File: config.mk
export PLATFORM = ihp-sg13g2
export DESIGN_NAME = morse_rx_ctrl
export DESIGN_NICKNAME = d
export VERILOG_FILES = /design/src/rtl/morse_pkg.sv /design/src/rtl/morse_sym_timer.sv /design/src/rtl/morse_rx_ctrl.sv
export SDC_FILE = /design/constraint.sdc
export NUM_CORES = 1
export LEC_CHECK = 0
export ABC_AREA = 1
export BUFFER_PORTS_ARGS = -buffer_cell sg13g2_buf_4
export CAP_MARGIN = 15
export CORE_MARGIN = 22
export CORE_UTILIZATION = 40
export CTS_BUF_LIST = sg13g2_buf_8
export CTS_CLUSTER_SIZE = 5
export DETAILED_ROUTE_END_ITERATION = 7
export GPL_TIMING_DRIVEN = 1
export PLACE_DENSITY_LB_ADDON = 0.08
export SLEW_MARGIN = 40
export SYNTH_ARGS = -nofsm -noshare
export SYNTH_HDL_FRONTEND = slang
export SYNTH_HIERARCHICAL = 1
export SYNTH_SLANG_ARGS = --single-unit
File: constraint.sdc
create_clock -name clk -period 1.7 [get_ports clk]
set_input_delay 0.17 -clock clk [delete_from_list [all_inputs] [get_ports clk]]
set_output_delay 0.17 -clock clk [all_outputs]
set_load 0.05 [all_outputs]
File: src/rtl/morse_pkg.sv
// Shared definitions for the Morse receive controller.
//   state_t      : controller FSM states
//   ERR_*        : err_code values reported alongside the err pulse
//   MAX_SYMS     : longest letter (in symbols) the ROM interface can carry
//   is_decoding  : true while a finished letter is being looked up or held
package morse_pkg;

  typedef enum logic [2:0] {
    S_IDLE,
    S_MARK,
    S_SPACE,
    S_LOOKUP,
    S_CAPTURE,
    S_OUTPUT
  } state_t;

  localparam logic [1:0] ERR_NONE     = 2'b00;
  localparam logic [1:0] ERR_UNKNOWN  = 2'b01;
  localparam logic [1:0] ERR_OVERFLOW = 2'b10;
  localparam logic [1:0] ERR_OVERRUN  = 2'b11;

  localparam int unsigned MAX_SYMS = 4;

  function automatic logic is_decoding(input state_t s);
    return (s == S_LOOKUP) || (s == S_CAPTURE) || (s == S_OUTPUT);
  endfunction

endpackage

File: src/rtl/morse_sym_timer.sv
// Duration counter for key-down / key-up intervals.
//   clk, rst_n : clock, asynchronous active-low reset
//   clear      : synchronous clear (wins over en)
//   en         : count one unit this cycle
//   count      : elapsed units, saturating at all-ones
module morse_sym_timer #(
  parameter int CNT_W = 4
) (
  input  logic             clk,
  input  logic             rst_n,
  input  logic             clear,
  input  logic             en,
  output logic [CNT_W-1:0] count
);

  always_ff @(posedge clk or negedge rst_n) begin
    if (!rst_n) begin
      count <= '0;
    end else if (clear) begin
      count <= '0;
    end else if (en && (count != '1)) begin
      count <= count + CNT_W'(1);
    end
  end

endmodule

File: src/rtl/morse_rx_ctrl.sv
// Morse receive controller: times key-down/key-up intervals, assembles a
// dot/dash pattern, presents it to an external registered ROM and hands the
// decoded character to a valid/ready consumer.
//   clk, rst_n             : clock, asynchronous active-low reset
//   key_in                 : debounced key level, 1 = key down
//   tick                   : one-cycle time-unit enable
//   in_morse_bit, morse_in : symbol count / pattern to the ROM (LOOKUP only)
//   rom_out                : ROM result, one clk after presentation, 0 = no match
//   char_out, char_valid   : decoded character, held until char_ready
//   char_ready             : consumer accept
//   err, err_code          : one-cycle error pulse and its cause
module morse_rx_ctrl
  import morse_pkg::*;
#(
  parameter int DASH_UNITS = 2,
  parameter int GAP_UNITS  = 3,
  parameter int CNT_W      = 4
) (
  input  logic       clk,
  input  logic       rst_n,
  input  logic       key_in,
  input  logic       tick,
  output logic [2:0] in_morse_bit,
  output logic [3:0] morse_in,
  input  logic [6:0] rom_out,
  output logic [6:0] char_out,
  output logic       char_valid,
  input  logic       char_ready,
  output logic       err,
  output logic [1:0] err_code
);

  localparam logic [CNT_W-1:0] DASH_TH  = CNT_W'(DASH_UNITS);
  // The gap closes on the tick that brings the count to GAP_UNITS.
  localparam logic [CNT_W-1:0] GAP_LAST = CNT_W'(GAP_UNITS - 1);
  localparam logic [2:0]       SYM_MAX  = 3'(MAX_SYMS);

  state_t           state_q, state_d;
  logic [3:0]       pattern_q, pattern_d;
  logic [2:0]       nsym_q, nsym_d;
  logic             ovf_q, ovf_d;
  logic             ignore_q, ignore_d;
  logic [6:0]       char_out_d;
  logic             char_valid_d;
  logic             err_d;
  logic [1:0]       err_code_d;
  logic             tmr_clear;
  logic             tmr_en;
  logic [CNT_W-1:0] tmr_count;
  logic             gap_done;

  assign tmr_en   = tick && ((state_q == S_MARK) || (state_q == S_SPACE));
  assign gap_done = tick && (tmr_count >= GAP_LAST);

  morse_sym_timer #(
    .CNT_W (CNT_W)
  ) u_timer (
    .clk   (clk),
    .rst_n (rst_n),
    .clear (tmr_clear),
    .en    (tmr_en),
    .count (tmr_count)
  );

  always_ff @(posedge clk or negedge rst_n) begin
    if (!rst_n) begin
      state_q    <= S_IDLE;
      pattern_q  <= '0;
      nsym_q     <= '0;
      ovf_q      <= 1'b0;
      ignore_q   <= 1'b0;
      char_out   <= '0;
      char_valid <= 1'b0;
      err        <= 1'b0;
      err_code   <= ERR_NONE;
    end else begin
      state_q    <= state_d;
      pattern_q  <= pattern_d;
      nsym_q     <= nsym_d;
      ovf_q      <= ovf_d;
      ignore_q   <= ignore_d;
      char_out   <= char_out_d;
      char_valid <= char_valid_d;
      err        <= err_d;
      err_code   <= err_code_d;
    end
  end

  always_comb begin
    state_d      = state_q;
    pattern_d    = pattern_q;
    nsym_d       = nsym_q;
    ovf_d        = ovf_q;
    ignore_d     = ignore_q;
    char_out_d   = char_out;
    char_valid_d = char_valid;
    err_d        = 1'b0;
    err_code_d   = ERR_NONE;
    tmr_clear    = 1'b0;

    // A press that arrived while busy stays ignored until the key lifts.
    if (!key_in) begin
      ignore_d = 1'b0;
    end

    case (state_q)
      S_IDLE: begin
        if (key_in && !ignore_q) begin
          state_d   = S_MARK;
          tmr_clear = 1'b1;
        end
      end
      S_MARK: begin
        if (!key_in) begin
          state_d   = S_SPACE;
          tmr_clear = 1'b1;
          if (nsym_q == SYM_MAX) begin
            // Report the overflow once per letter; the letter is dropped at its gap.
            if (!ovf_q) begin
              err_d      = 1'b1;
              err_code_d = ERR_OVERFLOW;
            end
            ovf_d = 1'b1;
          end else begin
            pattern_d = {pattern_q[2:0], (tmr_count >= DASH_TH)};
            nsym_d    = nsym_q + 3'd1;
          end
        end
      end
      S_SPACE: begin
        if (key_in) begin
          state_d   = S_MARK;
          tmr_clear = 1'b1;
        end else if (gap_done) begin
          state_d = ovf_q ? S_IDLE : S_LOOKUP;
        end
      end
      S_LOOKUP: begin
        state_d = S_CAPTURE;
      end
      S_CAPTURE: begin
        if (rom_out != '0) begin
          char_out_d   = rom_out;
          char_valid_d = 1'b1;
          state_d      = S_OUTPUT;
        end else begin
          err_d      = 1'b1;
          err_code_d = ERR_UNKNOWN;
          state_d    = S_IDLE;
        end
      end
      S_OUTPUT: begin
        if (char_ready) begin
          char_valid_d = 1'b0;
          state_d      = S_IDLE;
        end
      end
      default: begin
        state_d = S_IDLE;
      end
    endcase

    // Overrun: a decode error reported in the same cycle takes the pulse,
    // but the press is still marked as ignored.
    if (is_decoding(state_q) && key_in && !ignore_q) begin
      ignore_d = 1'b1;
      if (!err_d) begin
        err_d      = 1'b1;
        err_code_d = ERR_OVERRUN;
      end
    end

    if (state_d == S_IDLE) begin
      pattern_d = '0;
      nsym_d    = '0;
      ovf_d     = 1'b0;
    end
  end

  always_comb begin
    in_morse_bit = '0;
    morse_in     = '0;
    if (state_q == S_LOOKUP) begin
      in_morse_bit = nsym_q;
      morse_in     = pattern_q;
    end
  end

endmodule
* Yosys cells after proc, flatten, opt, wreduce, memory -nomap -nowiden
Index checks and enable logic that the tools add are counted.
W data, S select, Z words.
** Cells by class
- Multiplexer cells :: 46
- Reductions and logical operators :: 21
- Add/sub/neg operators :: 2
- $lt $le $gt $ge :: 1
- Equality and inequality tests :: 12
** Operator list (number)
- $mux W3 :: 11
- $mux W4 :: 7
- $pmux W3 S6 :: 1
- $mux W1 :: 17
- $mux W2 :: 6
- $eq A3 B3 Y1 const B :: 3
- $reduce_and A3 Y1 :: 3
- $reduce_bool A2 Y1 :: 4
- $reduce_bool A7 Y1 :: 1
- $eq A3 B2 Y1 const B :: 2
- $logic_and A1 B1 Y1 :: 6
- $logic_not A3 Y1 :: 2
- $ne A2 B1 Y1 const B :: 3
- $add A4 B1 Y4 const B :: 1
- $ge A4 B2 Y1 const B :: 1
- $ne A2 B2 Y1 const B :: 2
- $ne A4 B4 Y1 const B :: 1
- $pmux W1 S2 :: 2
- $pmux W2 S2 :: 1
- $add A3 B1 Y3 const B :: 1
- $eq A3 B1 Y1 const B :: 1
- $logic_or A1 B1 Y1 :: 3
- $pmux W1 S3 :: 1
- $reduce_and A2 Y1 :: 1
- $logic_not A1 Y1 :: 1
** Storage, ports and cells
- Output and inout bits :: 18
- Input port bits :: 12
- Word-level logic and storage cells :: 92
- Bits in registers :: 27

* Depth between registers and ports, before layout
Gate-level depths: netlist of the first run.
- Word-level depth :: 8
- Mapped depth :: 9
- Gate-level depth less buffers :: 9

* Cells and area by module
The synthesis of the first run kept the hierarchy.
** Modules (own cells, without submodules)
- morse_rx_ctrl :: instances 1, seq. area each 1126.7 µm², area an instance 2059.3 µm², cells each 131
- morse_sym_timer :: instances 1, seq. area each 196.0 µm², area an instance 401.0 µm², cells each 28

* Worst setup path before layout of the first run
OpenSTA, ideal clock, no wires.
- Path kind :: register to output
- From :: reg state_q[1]
- To :: out in_morse_bit[0]
- Stages on the path, launching flop included :: 5
- Required time :: 1530 ps
- Path buffers :: 0
- Data arrival time :: 925 ps
- Slack :: 605 ps
- Path through :: dfrbpq_1 > inv_1 > nor3_1 > inv_1 > nor2_1
** Between the ends
- Cells in the longest elaborated chain, start to end :: 2
** RTL lines
- start, declared :: line morse_rx_ctrl.sv:38 : state_t state_q, state_d;
- start signal, assigned :: line morse_rx_ctrl.sv:77 : state_q <= state_d;
- $eq A3 B2 Y1 :: line morse_rx_ctrl.sv:183 : if (state_q == S_LOOKUP) begin
- $mux W3 :: line morse_rx_ctrl.sv:183
- end, declared :: line morse_rx_ctrl.sv:23 : output logic [2:0] in_morse_bit,
No other way between the ends.

* Worst setup path after layout of the first run
- From :: reg state_q[1]
- To :: out morse_in[2]
** Between the ends
- Cells in the longest elaborated chain, start to end :: 2
** RTL lines
- $eq A3 B2 Y1 :: line morse_rx_ctrl.sv:183
- $mux W4 :: line morse_rx_ctrl.sv:183
- end, declared :: line morse_rx_ctrl.sv:24 : output logic [3:0] morse_in,
No other way between the ends.

==> flow_metrics.tcl, run 1 <==
set metrics [dict create \
    min_path_cells 3 \
    core_area_um2 5910 \
    placed_area_um2 2900 \
    period_minus_ws_final_ns 1.26 \
    timing.critical_path.required_ns 1.53 \
    fin_cells 198 \
    route.detailed.wl_per_inst_um 20.3 \
    post-route-period-util 0.743 \
    final_antenna_diode_count 0 \
    final_design_area_no_fill_um2 3030 \
    max_clock_freq_mhz 791 \
    syn2layout_area_growth_pct 23.0 \
    place_worst_setup_slack_ns 0.498 \
    final_core_util 0.512 \
    worst-setup-path-type "flip-flop to output pin" \
    tapCellCount 0 \
    number_of_synthesized_register_bits 27 \
    powerDensity_nw_per_um2 763 \
    routed_wirelength_um 4020 \
    hold_class "input pin to flip-flop" \
    syn_avg_cell_area_um2 15.5 \
    timing.critical_path.from_type "flip-flop" \
    cts_max_level 2 \
    path_clk_slew_ns 0.03 \
    max_slew.worst_pin.slew_ns 0.236 \
    avgViaCountPerCell 5.32 \
    critical_path_peak_fanout 7 \
    yosys-top-cells-area "dfrbpq_1 (54%), nand2_1 (7.4%), nor2_1 (6.2%)" \
    fanout_violations 0 \
    synthesis.nets 171 \
    fin_tns_setup_ns 0 \
    global_route_wire_length_before_repair_um 6610 \
    antenna_violating_nets_post_route 0 \
    cts_made_buffers 5 \
    rr_worst_depth 6 \
    pin_count_of_the_biggest_net_entering_global_routing 9 \
    gr-usage-all-layers 0.0397 \
    cts.sinks 27 \
    number_of_cells_produced_by_synthesis 159 \
    vdd.ir_drop.worst_mv 6.99 \
    num_rows 20 \
    drt_drc_violations_left 0 \
    drt_first_pass_iters 4 \
    via_count 1054 \
    share_of_final_layout_standard_cells_stronger_than_drive_strength_1 0.232 \
    place_congestion 0.501 \
    synthDominantCellAreaShare 0.538 \
    sum_of_overflow_across_all_layers_after_global_routing 0 \
    fp.dieArea_um2 15000 \
    holdWs_ns 0.211 \
    synth_area_um2 2460 \
    detailedRoute.firstIterationViolations 29 \
    cts_tree "built" \
    yosysWarningCount 4 \
    slew_viol_final 0 \
    yosys.cell_types.count 21 \
    finalWorstSetupSlack_ns 0.436 \
    numPortBuffers 29 \
    power.static_leakage_nw 199 \
    r2r_slack_ns 0.50 \
    result_of_the_run "finished, final reports clean" \
    dp_cells 192 \
    floorplan.initialDensity 0.416 \
    post-dp-hpwl_um 3250 \
    hold_path.startpoint "rom_out[0]" \
    antenna_found_initial 0 \
    maximum_number_of_buffers_from_clock_root_to_sink 2 \
    yosysSeqAreaShare 0.538 \
    hold_viol_final 0 \
    netlist.top_cell.by_area "dfrbpq_1" \
    critical_path.endpoint_type "output pin" \
    rsz0062_at_grt "no" \
    dieWidth_um 122 \
    timing.clock.skew_ns 0.00197 \
    max-slew-margin-rel 0.906 \
    whs_endpoint "char_out[0]$_DFFE_PN0P_" \
    setup_violations 0 \
    critical_path_arrival_ns 1.09 \
    io-pin-count 30 \
    nets 211 \
    hold_buffer_count_at_cts 0 \
    first_global_vias 1086 \
    timing.max_cap.violations 0 \
    worst_r2r_startpoint "state_q[1]$_DFF_PN0_" \
    cts_resized 0 \
    worst_skew_pair.late_latency_ns 0.14 \
    final_total_power_mw 2.31 \
    r2r-end "nsym_q[0]$_DFFE_PN0P_" \
    die_span_y_um 122 \
    cts.root.buffer_cell "buf_8" \
    post_cts.repair.setup_buffers 0 \
]
## registers in the layout, summed over array words and instances, names as in the netlist
signal	cells
char_out	7
char_valid	1
err	1
err_code	2
ignore_q	1
nsym_q	3
ovf_q	1
pattern_q	4
state_q	3
u_timer/count	4
## Yosys cell counts
cell	instances
dfrbpq_1	27
nand2_1	25
inv_1	24
nor2_1	21
nand3_1	10
nor2b_1	9
o21ai_1	8
mux2_1	6
nand2_2	5
nor3_1	5
a21oi_1	3
nand2b_1	3
nor2_2	3
nor2b_2	2
xnor2_1	2
a21oi_2	1
and2_1	1
buf_4	1
nand3b_1	1
nand4_1	1
nor3_2	1
## cell type report
type / instances / area [um2]
timing repair buffer: 34 / 457
sequential: 27 / 1320
fill: 345 / 2890
clock buffer: 5 / 118
multi-input combinational: 107 / 992
clock inverter: 1 / 5.44
inverter: 24 / 131
## cells by family (layout without fill, tap and decap cells)
kind of cell,after synthesis,count (layout),share of synthesized area
AO/OA/AOI/OAI,12,12,0.0465
AND/OR/NAND/NOR,87,87,0.301
XOR/XNOR,2,2,0.0118
buffers and inverters,25,64,0.0590
flip-flops,27,27,0.538
multiplexers,6,6,0.0442
## critical path: stages (launching register included)
cell	delay, ns
dfrbpq_1	0.23
inv_1	0.05
nor3_1	0.21
inv_1	0.20
nor2_1	0.10
buf_4	0.15
## worst max-delay path by stage
| stage | startpoint | to | slack [ns] | depth (start not counted) |
|---|---|---|---|---|
| 2_1_floorplan | state_q[1]$_DFF_PN0_ | in_morse_bit[0] | 0.60 | 4 |
| 3_5_place_dp | state_q[1]$_DFF_PN0_ | pattern_q[1]$_DFFE_PN0P_ | 0.50 | 7 |
| 3_3_place_gp | key_in | pattern_q[3]$_DFFE_PN0P_ | 0.55 | 8 |
| 4_1_cts | state_q[1]$_DFF_PN0_ | morse_in[2] | 0.40 | 5 |
| 6_report | state_q[1]$_DFF_PN0_ | morse_in[2] | 0.44 | 5 |
| 5_1_grt | state_q[1]$_DFF_PN0_ | in_morse_bit[1] | 0.31 | 5 |
## routing by layer
layer | wire length (um) | vias up | global-route usage
Metal1 | - | 600 | -
Metal2 | 2200 | 436 | 0.103
Metal3 | 1750 | 18 | 0.0611
Metal4 | 74 | 0 | 0
Metal5 | 0 | - | 0
## power by group
group / switching (mW) / internal (mW) / total [mW]
Combinational: 0.460 / 0.290 / 0.749
Sequential: 0.0736 / 1.12 / 1.19
Clock: 0.148 / 0.219 / 0.367
## cell usage in the layout, fill, tap and decap left out
master and n:
nand2_2 5, dfrbpq_1 27, nor2b_2 2, nor2_1 21, nand2b_1 3, o21ai_1 8, mux2_1 6, a21oi_1 3
nand3b_1 1, nand4_1 1, buf_4 29, xnor2_1 2, buf_1 5, inv_1 25, nor3_2 1, nand3_1 10
and2_1 1, a21oi_2 1, nor2b_1 9, buf_8 5, nand2_1 25, nor3_1 5, nor2_2 3
Note: power is estimated with default switching activity, not from simulation.
==> run 2, diff against run 1 <==
Settings changed: ABC_AREA 1 to 0.
Clock period 1.7 ns to 1 ns, I/O delays scaled along.
==> flow_metrics.tcl, run 2 <==
set metrics [dict create \
    result_of_the_run "finished with violations" \
    violations "setup timing" \
    cts_max_level 2 \
    drt_first_pass_iters 4 \
    max-slew-margin-rel 0.902 \
    dp_cells 190 \
    gr-usage-all-layers 0.0476 \
    place_worst_setup_slack_ns -0.0854 \
    synth_commonest_cells "dfrbpq_1 (27), and2_1 (11), nand2b_1 (11)" \
    syn_avg_cell_area_um2 17.7 \
    number_of_synthesized_register_bits 27 \
    timing.critical_path.required_ns 1.02 \
    synthDominantCellAreaShare 0.528 \
    detailedRoute.firstIterationViolations 62 \
    worst_r2r_startpoint "state_q[0]$_DFF_PN0_" \
    ff_latch_area_um2 1330 \
    core_area_um2 5950 \
    ys_flop_type "dfrbpq_1" \
    final_design_area_no_fill_um2 3450 \
    period_minus_ws_final_ns 1.05 \
    multi_input_area_um2 1170 \
    place_congestion 0.499 \
    global_route_wire_length_before_repair_um 7990 \
    numPortBuffers 29 \
    pin_count_of_the_biggest_net_entering_global_routing 9 \
    number_of_cells_produced_by_synthesis 142 \
    share_of_final_layout_standard_cells_stronger_than_drive_strength_1 0.306 \
    floorplan.initialDensity 0.421 \
    num_rows 20 \
    fin_cells 206 \
    hold_path.startpoint "key_in" \
    synth_area_um2 2510 \
    netlist.top_cell.by_area "dfrbpq_1" \
    route.layer.metal2.wl_um 3010 \
    max_slew.worst_pin.slew_ns 0.246 \
    dieWidth_um 123 \
    yosys-top-cells-area "dfrbpq_1 (53%), mux2_1 (5.1%), and2_1 (4.0%)" \
    via_count 1220 \
    yosysSeqAreaShare 0.528 \
    sum_of_overflow_across_all_layers_after_global_routing 0 \
    slew_viol_final 0 \
    hold_class "input pin to flip-flop" \
    cts.sinks 27 \
    timing.max_cap.violations 0 \
    most_flops_register "char_out" \
    yosysWarningCount 4 \
    route.detailed.wl_per_inst_um 25.5 \
    timing.critical_path.from "state_q[0]$_DFF_PN0_" \
    yosys.cell_types.count 30 \
    flip_flop_count_of_the_largest_register_after_layout 7 \
    io-pin-count 30 \
    hold_viol_final 0 \
    antenna_found_initial 0 \
    first_global_vias 1226 \
    max_clock_freq_mhz 954 \
    largest_registers "char_out x7, pattern_q x4, u_timer/count x4" \
    rsz0062_at_grt "yes" \
    power.static_leakage_nw 180 \
    critical_path_arrival_ns 1.06 \
    filler_cell_count 330 \
    avgViaCountPerCell 5.92 \
    critical_path.endpoint_type "flip-flop" \
    most_frequent_cells_in_the_layout "buf_4 (25), buf_1 (25), dfrbpq_1 (23), buf_8 (15), and2_1 (11)" \
    post-route-period-util 1.05 \
    timing.critical_path.from_type "flip-flop" \
    timing.clock.skew_ns 0.00253 \
    path_clk_slew_ns 0.03 \
    powerDensity_nw_per_um2 1260 \
    die_span_y_um 123 \
    critical_path_peak_fanout 8 \
    wl_metal3_um 2120 \
    fp.dieArea_um2 15200 \
    routed_wirelength_um 5250 \
    vdd.ir_drop.worst_mv 8.22 \
    finalWorstSetupSlack_ns -0.0482 \
    nets 219 \
    maximum_number_of_buffers_from_clock_root_to_sink 2 \
    cts.root.buffer_cell "buf_8" \
    tapCellCount 0 \
    synthesis.nets 154 \
    hold_buffer_count_at_cts 0 \
    worst-setup-path-type "flip-flop to flip-flop" \
    setup_violations 15 \
    drt_drc_violations_left 0 \
    r2r_slack_ns -0.05 \
    fanout_violations 0 \
    final_antenna_diode_count 0 \
    worst_skew_pair.late_latency_ns 0.14 \
    placed_area_um2 3060 \
    cts_tree "built" \
    antenna_violating_nets_post_route 0 \
    route.top_layer_used "Metal4" \
    yosysMostFrequentCell "dfrbpq_1" \
    routed-wl-metal4_um 123 \
    post-dp-hpwl_um 3960 \
    syn2layout_area_growth_pct 37.4 \
    cts_made_buffers 5 \
]
## run 2: cell count changes in the layout (fill, tap and decap cells not counted), sizes merged, moves of 3 or more
cell / change
a22oi: +5
buf: +28
nand3b: +3
nor2b: -4
inv: -20
nand2b: +9
a21oi: +7
nor2: -18
nand2: -20
and2: +10
## run 2: routing by layer
layer | up-vias | global-route usage
Metal1 | 653 | -
Metal2 | 542 | 0.130
Metal3 | 25 | 0.0685
Metal4 | 0 | 0
Metal5 | - | 0
## run 2: cell families (layout without fill, tap and decap cells)
family / Yosys count / count (layout) / share of synthesized area
flops: 27 / 27 / 0.528
compound gates: 28 / 28 / 0.114
mux: 7 / 7 / 0.0507
xor+xnor: 2 / 2 / 0.0116
simple gates: 70 / 70 / 0.266
buf+inv: 8 / 72 / 0.0297
## run 2: cell type report
class / instances / area share
Sequential cell: 27 / 0.386
Multi-Input combinational cell: 107 / 0.340
Timing Repair Buffer: 62 / 0.232
Clock buffer: 5 / 0.0342
Inverter: 4 / 0.00685
Clock inverter: 1 / 0.00158
## run 2: worst max-delay path, stage by stage (launching register included)
cell	delay [ns]
dfrbpq_2	0.23
nor4_2	0.11
a221oi_1	0.12
a221oi_1	0.18
buf_2	0.18
a22oi_1	0.09
## run 2: final timing paths
path / cells after the start / endpoint
max: 5 / pattern_q[0]$_DFFE_PN0P_
max in group asynchronous: 2 / char_out[0]$_DFFE_PN0P_
min reg2reg: 2 / char_valid$_DFFE_PN0P_
max reg2reg: 5 / pattern_q[0]$_DFFE_PN0P_
min: 3 / ignore_q$_DFFE_PN0P_
min in group asynchronous: 1 / pattern_q[2]$_DFFE_PN0P_
## run 2: repair_timing
item                                   CTS  global route
pin swaps                                4            10
endpoints found under the hold margin    0             0
cloned                                   0             0
gates resized for setup                 16            11
setup buffers                            5             8
setup endpoints to repair               19            25
## run 2: report_power, final
part           internal (mW)  switching, mW
registers               1.90          0.175
logic                  0.759          0.879
clock network          0.372          0.255
## run 2: through the flow
| stage | hold WS [ns] | utilization | total power, mW | TNS [ns] |
|---|---|---|---|---|
| floorplan | 0.185 | - | 2.96 | 0 |
| global placement | 0.276 | 0.515 | 3.46 | -0.00397 |
| detailed placement | 0.276 | 0.515 | 3.50 | -0.615 |
| CTS | 0.117 | 0.560 | 4.23 | -0.212 |
| global route | 0.142 | 0.579 | 4.55 | -1.24 |
| finish | 0.126 | 0.579 | 4.34 | -0.443 |
==> run 3, diff against run 2 <==
Settings changed: PLACE_DENSITY_LB_ADDON 0.08 to 0.1.
==> flow_metrics.tcl, run 3 (synthesis results as in run 2) <==
set metrics [dict create \
    result_of_the_run "finished with violations" \
    violations "setup timing" \
    wl_metal3_um 2120 \
    final_design_area_no_fill_um2 3410 \
    floorplan.initialDensity 0.421 \
    largest_registers "char_out x7, pattern_q x4, u_timer/count x4" \
    rsz0062_at_grt "yes" \
    global_route_wire_length_before_repair_um 7930 \
    via_count 1227 \
    crit_path_frequent_cell "a221oi_1" \
    dieWidth_um 123 \
    worst_skew_pair.late_latency_ns 0.14 \
    vdd.ir_drop.worst_mv 12.3 \
    hold_buffer_count_at_cts 0 \
    die_span_y_um 123 \
    critical_path_arrival_ns 1.03 \
    num_rows 20 \
    cts_made_buffers 5 \
    max_slew.worst_pin.slew_ns 0.227 \
    place_congestion 0.486 \
    drt_first_pass_iters 4 \
    holdWs_ns 0.131 \
    final_total_power_mw 4.26 \
    mostFrequentLayoutCell "buf_1" \
    cts_max_level 2 \
    cts_tree "built" \
    final_core_util 0.573 \
    worst_path_dominant_cell_family "compound AO/OA/AOI/OAI gates" \
    most_frequent_cells_in_the_layout "buf_1 (26), dfrbpq_1 (24), buf_4 (23), buf_8 (14)" \
    max-slew-margin-rel 0.909 \
    worst-setup-path-type "flip-flop to flip-flop" \
    critical_path_peak_fanout 8 \
    route.detailed.wl_per_inst_um 24.3 \
    antenna_violating_nets_post_route 0 \
    post-dp-hpwl_um 3790 \
    fin_cells 206 \
    syn2layout_area_growth_pct 36.0 \
    cts.sinks 27 \
    maximum_number_of_buffers_from_clock_root_to_sink 2 \
    dp_cells 189 \
    place_worst_setup_slack_ns -0.0411 \
    placed_area_um2 3060 \
    timing.critical_path.from_type "flip-flop" \
    final_antenna_diode_count 0 \
    nets 219 \
    antenna_found_initial 0 \
    ff_latch_area_um2 1330 \
    detailedRoute.firstIterationViolations 56 \
    avgViaCountPerCell 5.96 \
    post-route-period-util 1.02 \
    drt_drc_violations_left 0 \
    core_area_um2 5950 \
    hold_class "input pin to flip-flop" \
    flip_flop_count_of_the_largest_register_after_layout 7 \
    multi_input_area_um2 1160 \
    tapCellCount 0 \
    sum_of_overflow_across_all_layers_after_global_routing 0 \
    cp_num_buf_inv 2 \
    fin_tns_setup_ns -0.0607 \
    routed_wirelength_um 5000 \
    timing.max_cap.violations 0 \
    crit_path_cell_trace "buf_1 -> nor4_2 -> a221oi_1 -> a221oi_1 -> buf_2 -> a22oi_1" \
    pin_count_of_the_biggest_net_entering_global_routing 9 \
    first_global_vias 1299 \
    timing.critical_path.slowest_cell_delay_ns 0.20 \
    slew_viol_final 0 \
    numPortBuffers 29 \
    max_clock_freq_mhz 977 \
    power.static_leakage_nw 181 \
    path_clk_slew_ns 0.03 \
    fanout_violations 0 \
    fp.dieArea_um2 15200 \
    timing.clock.skew_ns 0.00200 \
    most_flops_register "char_out" \
    powerDensity_nw_per_um2 1250 \
    hold_viol_final 0 \
    gr-usage-all-layers 0.0459 \
    crit_path_max_delay_cell_type "dfrbpq_2" \
    route.layer.metal2.wl_um 2740 \
    period_minus_ws_final_ns 1.02 \
    cts.root.buffer_cell "buf_8" \
    routed-wl-metal4_um 147 \
    setup_violations 5 \
    finalWorstSetupSlack_ns -0.0234 \
    share_of_final_layout_standard_cells_stronger_than_drive_strength_1 0.301 \
    critical_path.endpoint_type "flip-flop" \
    filler_cell_count 340 \
    timing.critical_path.required_ns 1.01 \
    io-pin-count 30 \
]
run 3: cell types whose count changed in the layout (fill, tap and decap cells not counted), moves of 2 or more:
cell,before,now
buf_2,2,4
nor3_1,2,4
buf_4,25,23
nor3_2,3,1
run 3: what timing repair did:
item,4_1_cts,5_1_grt
setup buffers,5,8
gates resized for setup,9,16
pin swaps,1,10
setup endpoints to repair,15,27
cloned,0,0
run 3: worst reg2reg max path: stages, from the launching register on:
cell and delay [ns]:
dfrbpq_2 0.20, buf_1 0.08, nor4_2 0.09, a221oi_1 0.13
a221oi_1 0.13, buf_2 0.17, a22oi_1 0.09
run 3: final timing paths:
| kind | startpoint | endpoint | slack (ns) | depth (start not counted) |
|---|---|---|---|---|
| max in group asynchronous | rst_n | char_out[1]$_DFFE_PN0P_ | 0.54 | 2 |
| hold reg to reg | pattern_q[3]$_DFFE_PN0P_ | pattern_q[3]$_DFFE_PN0P_ | 0.29 | 2 |
| setup reg to reg | state_q[0]$_DFF_PN0_ | nsym_q[0]$_DFFE_PN0P_ | -0.02 | 6 |
| min in group asynchronous | rst_n | nsym_q[2]$_DFFE_PN0P_ | 0.17 | 1 |
| setup / recovery | state_q[0]$_DFF_PN0_ | nsym_q[0]$_DFFE_PN0P_ | -0.02 | 6 |
| hold / removal | key_in | ignore_q$_DFFE_PN0P_ | 0.13 | 3 |
run 3: per-layer routing:
metal,global-route usage,part of all wire
Metal3,0.0740,0.42
Metal5,0,0
Metal2,0.114,0.55
Metal4,0.000306,0.029
run 3: area by class of cell:
| cell class | instances | area share |
|---|---|---|
| clock inverters | 1 | 0.00160 |
| repair buffers | 62 | 0.226 |
| multi-input cells | 107 | 0.341 |
| inverters | 4 | 0.00691 |
| clock buffers | 5 | 0.0346 |
| flip-flops and latches | 27 | 0.389 |
run 3: where the power goes:
| group | internal, mW | switching (mW) |
|---|---|---|
| logic | 0.728 | 0.885 |
| registers | 1.90 | 0.136 |
| clock network | 0.372 | 0.244 |
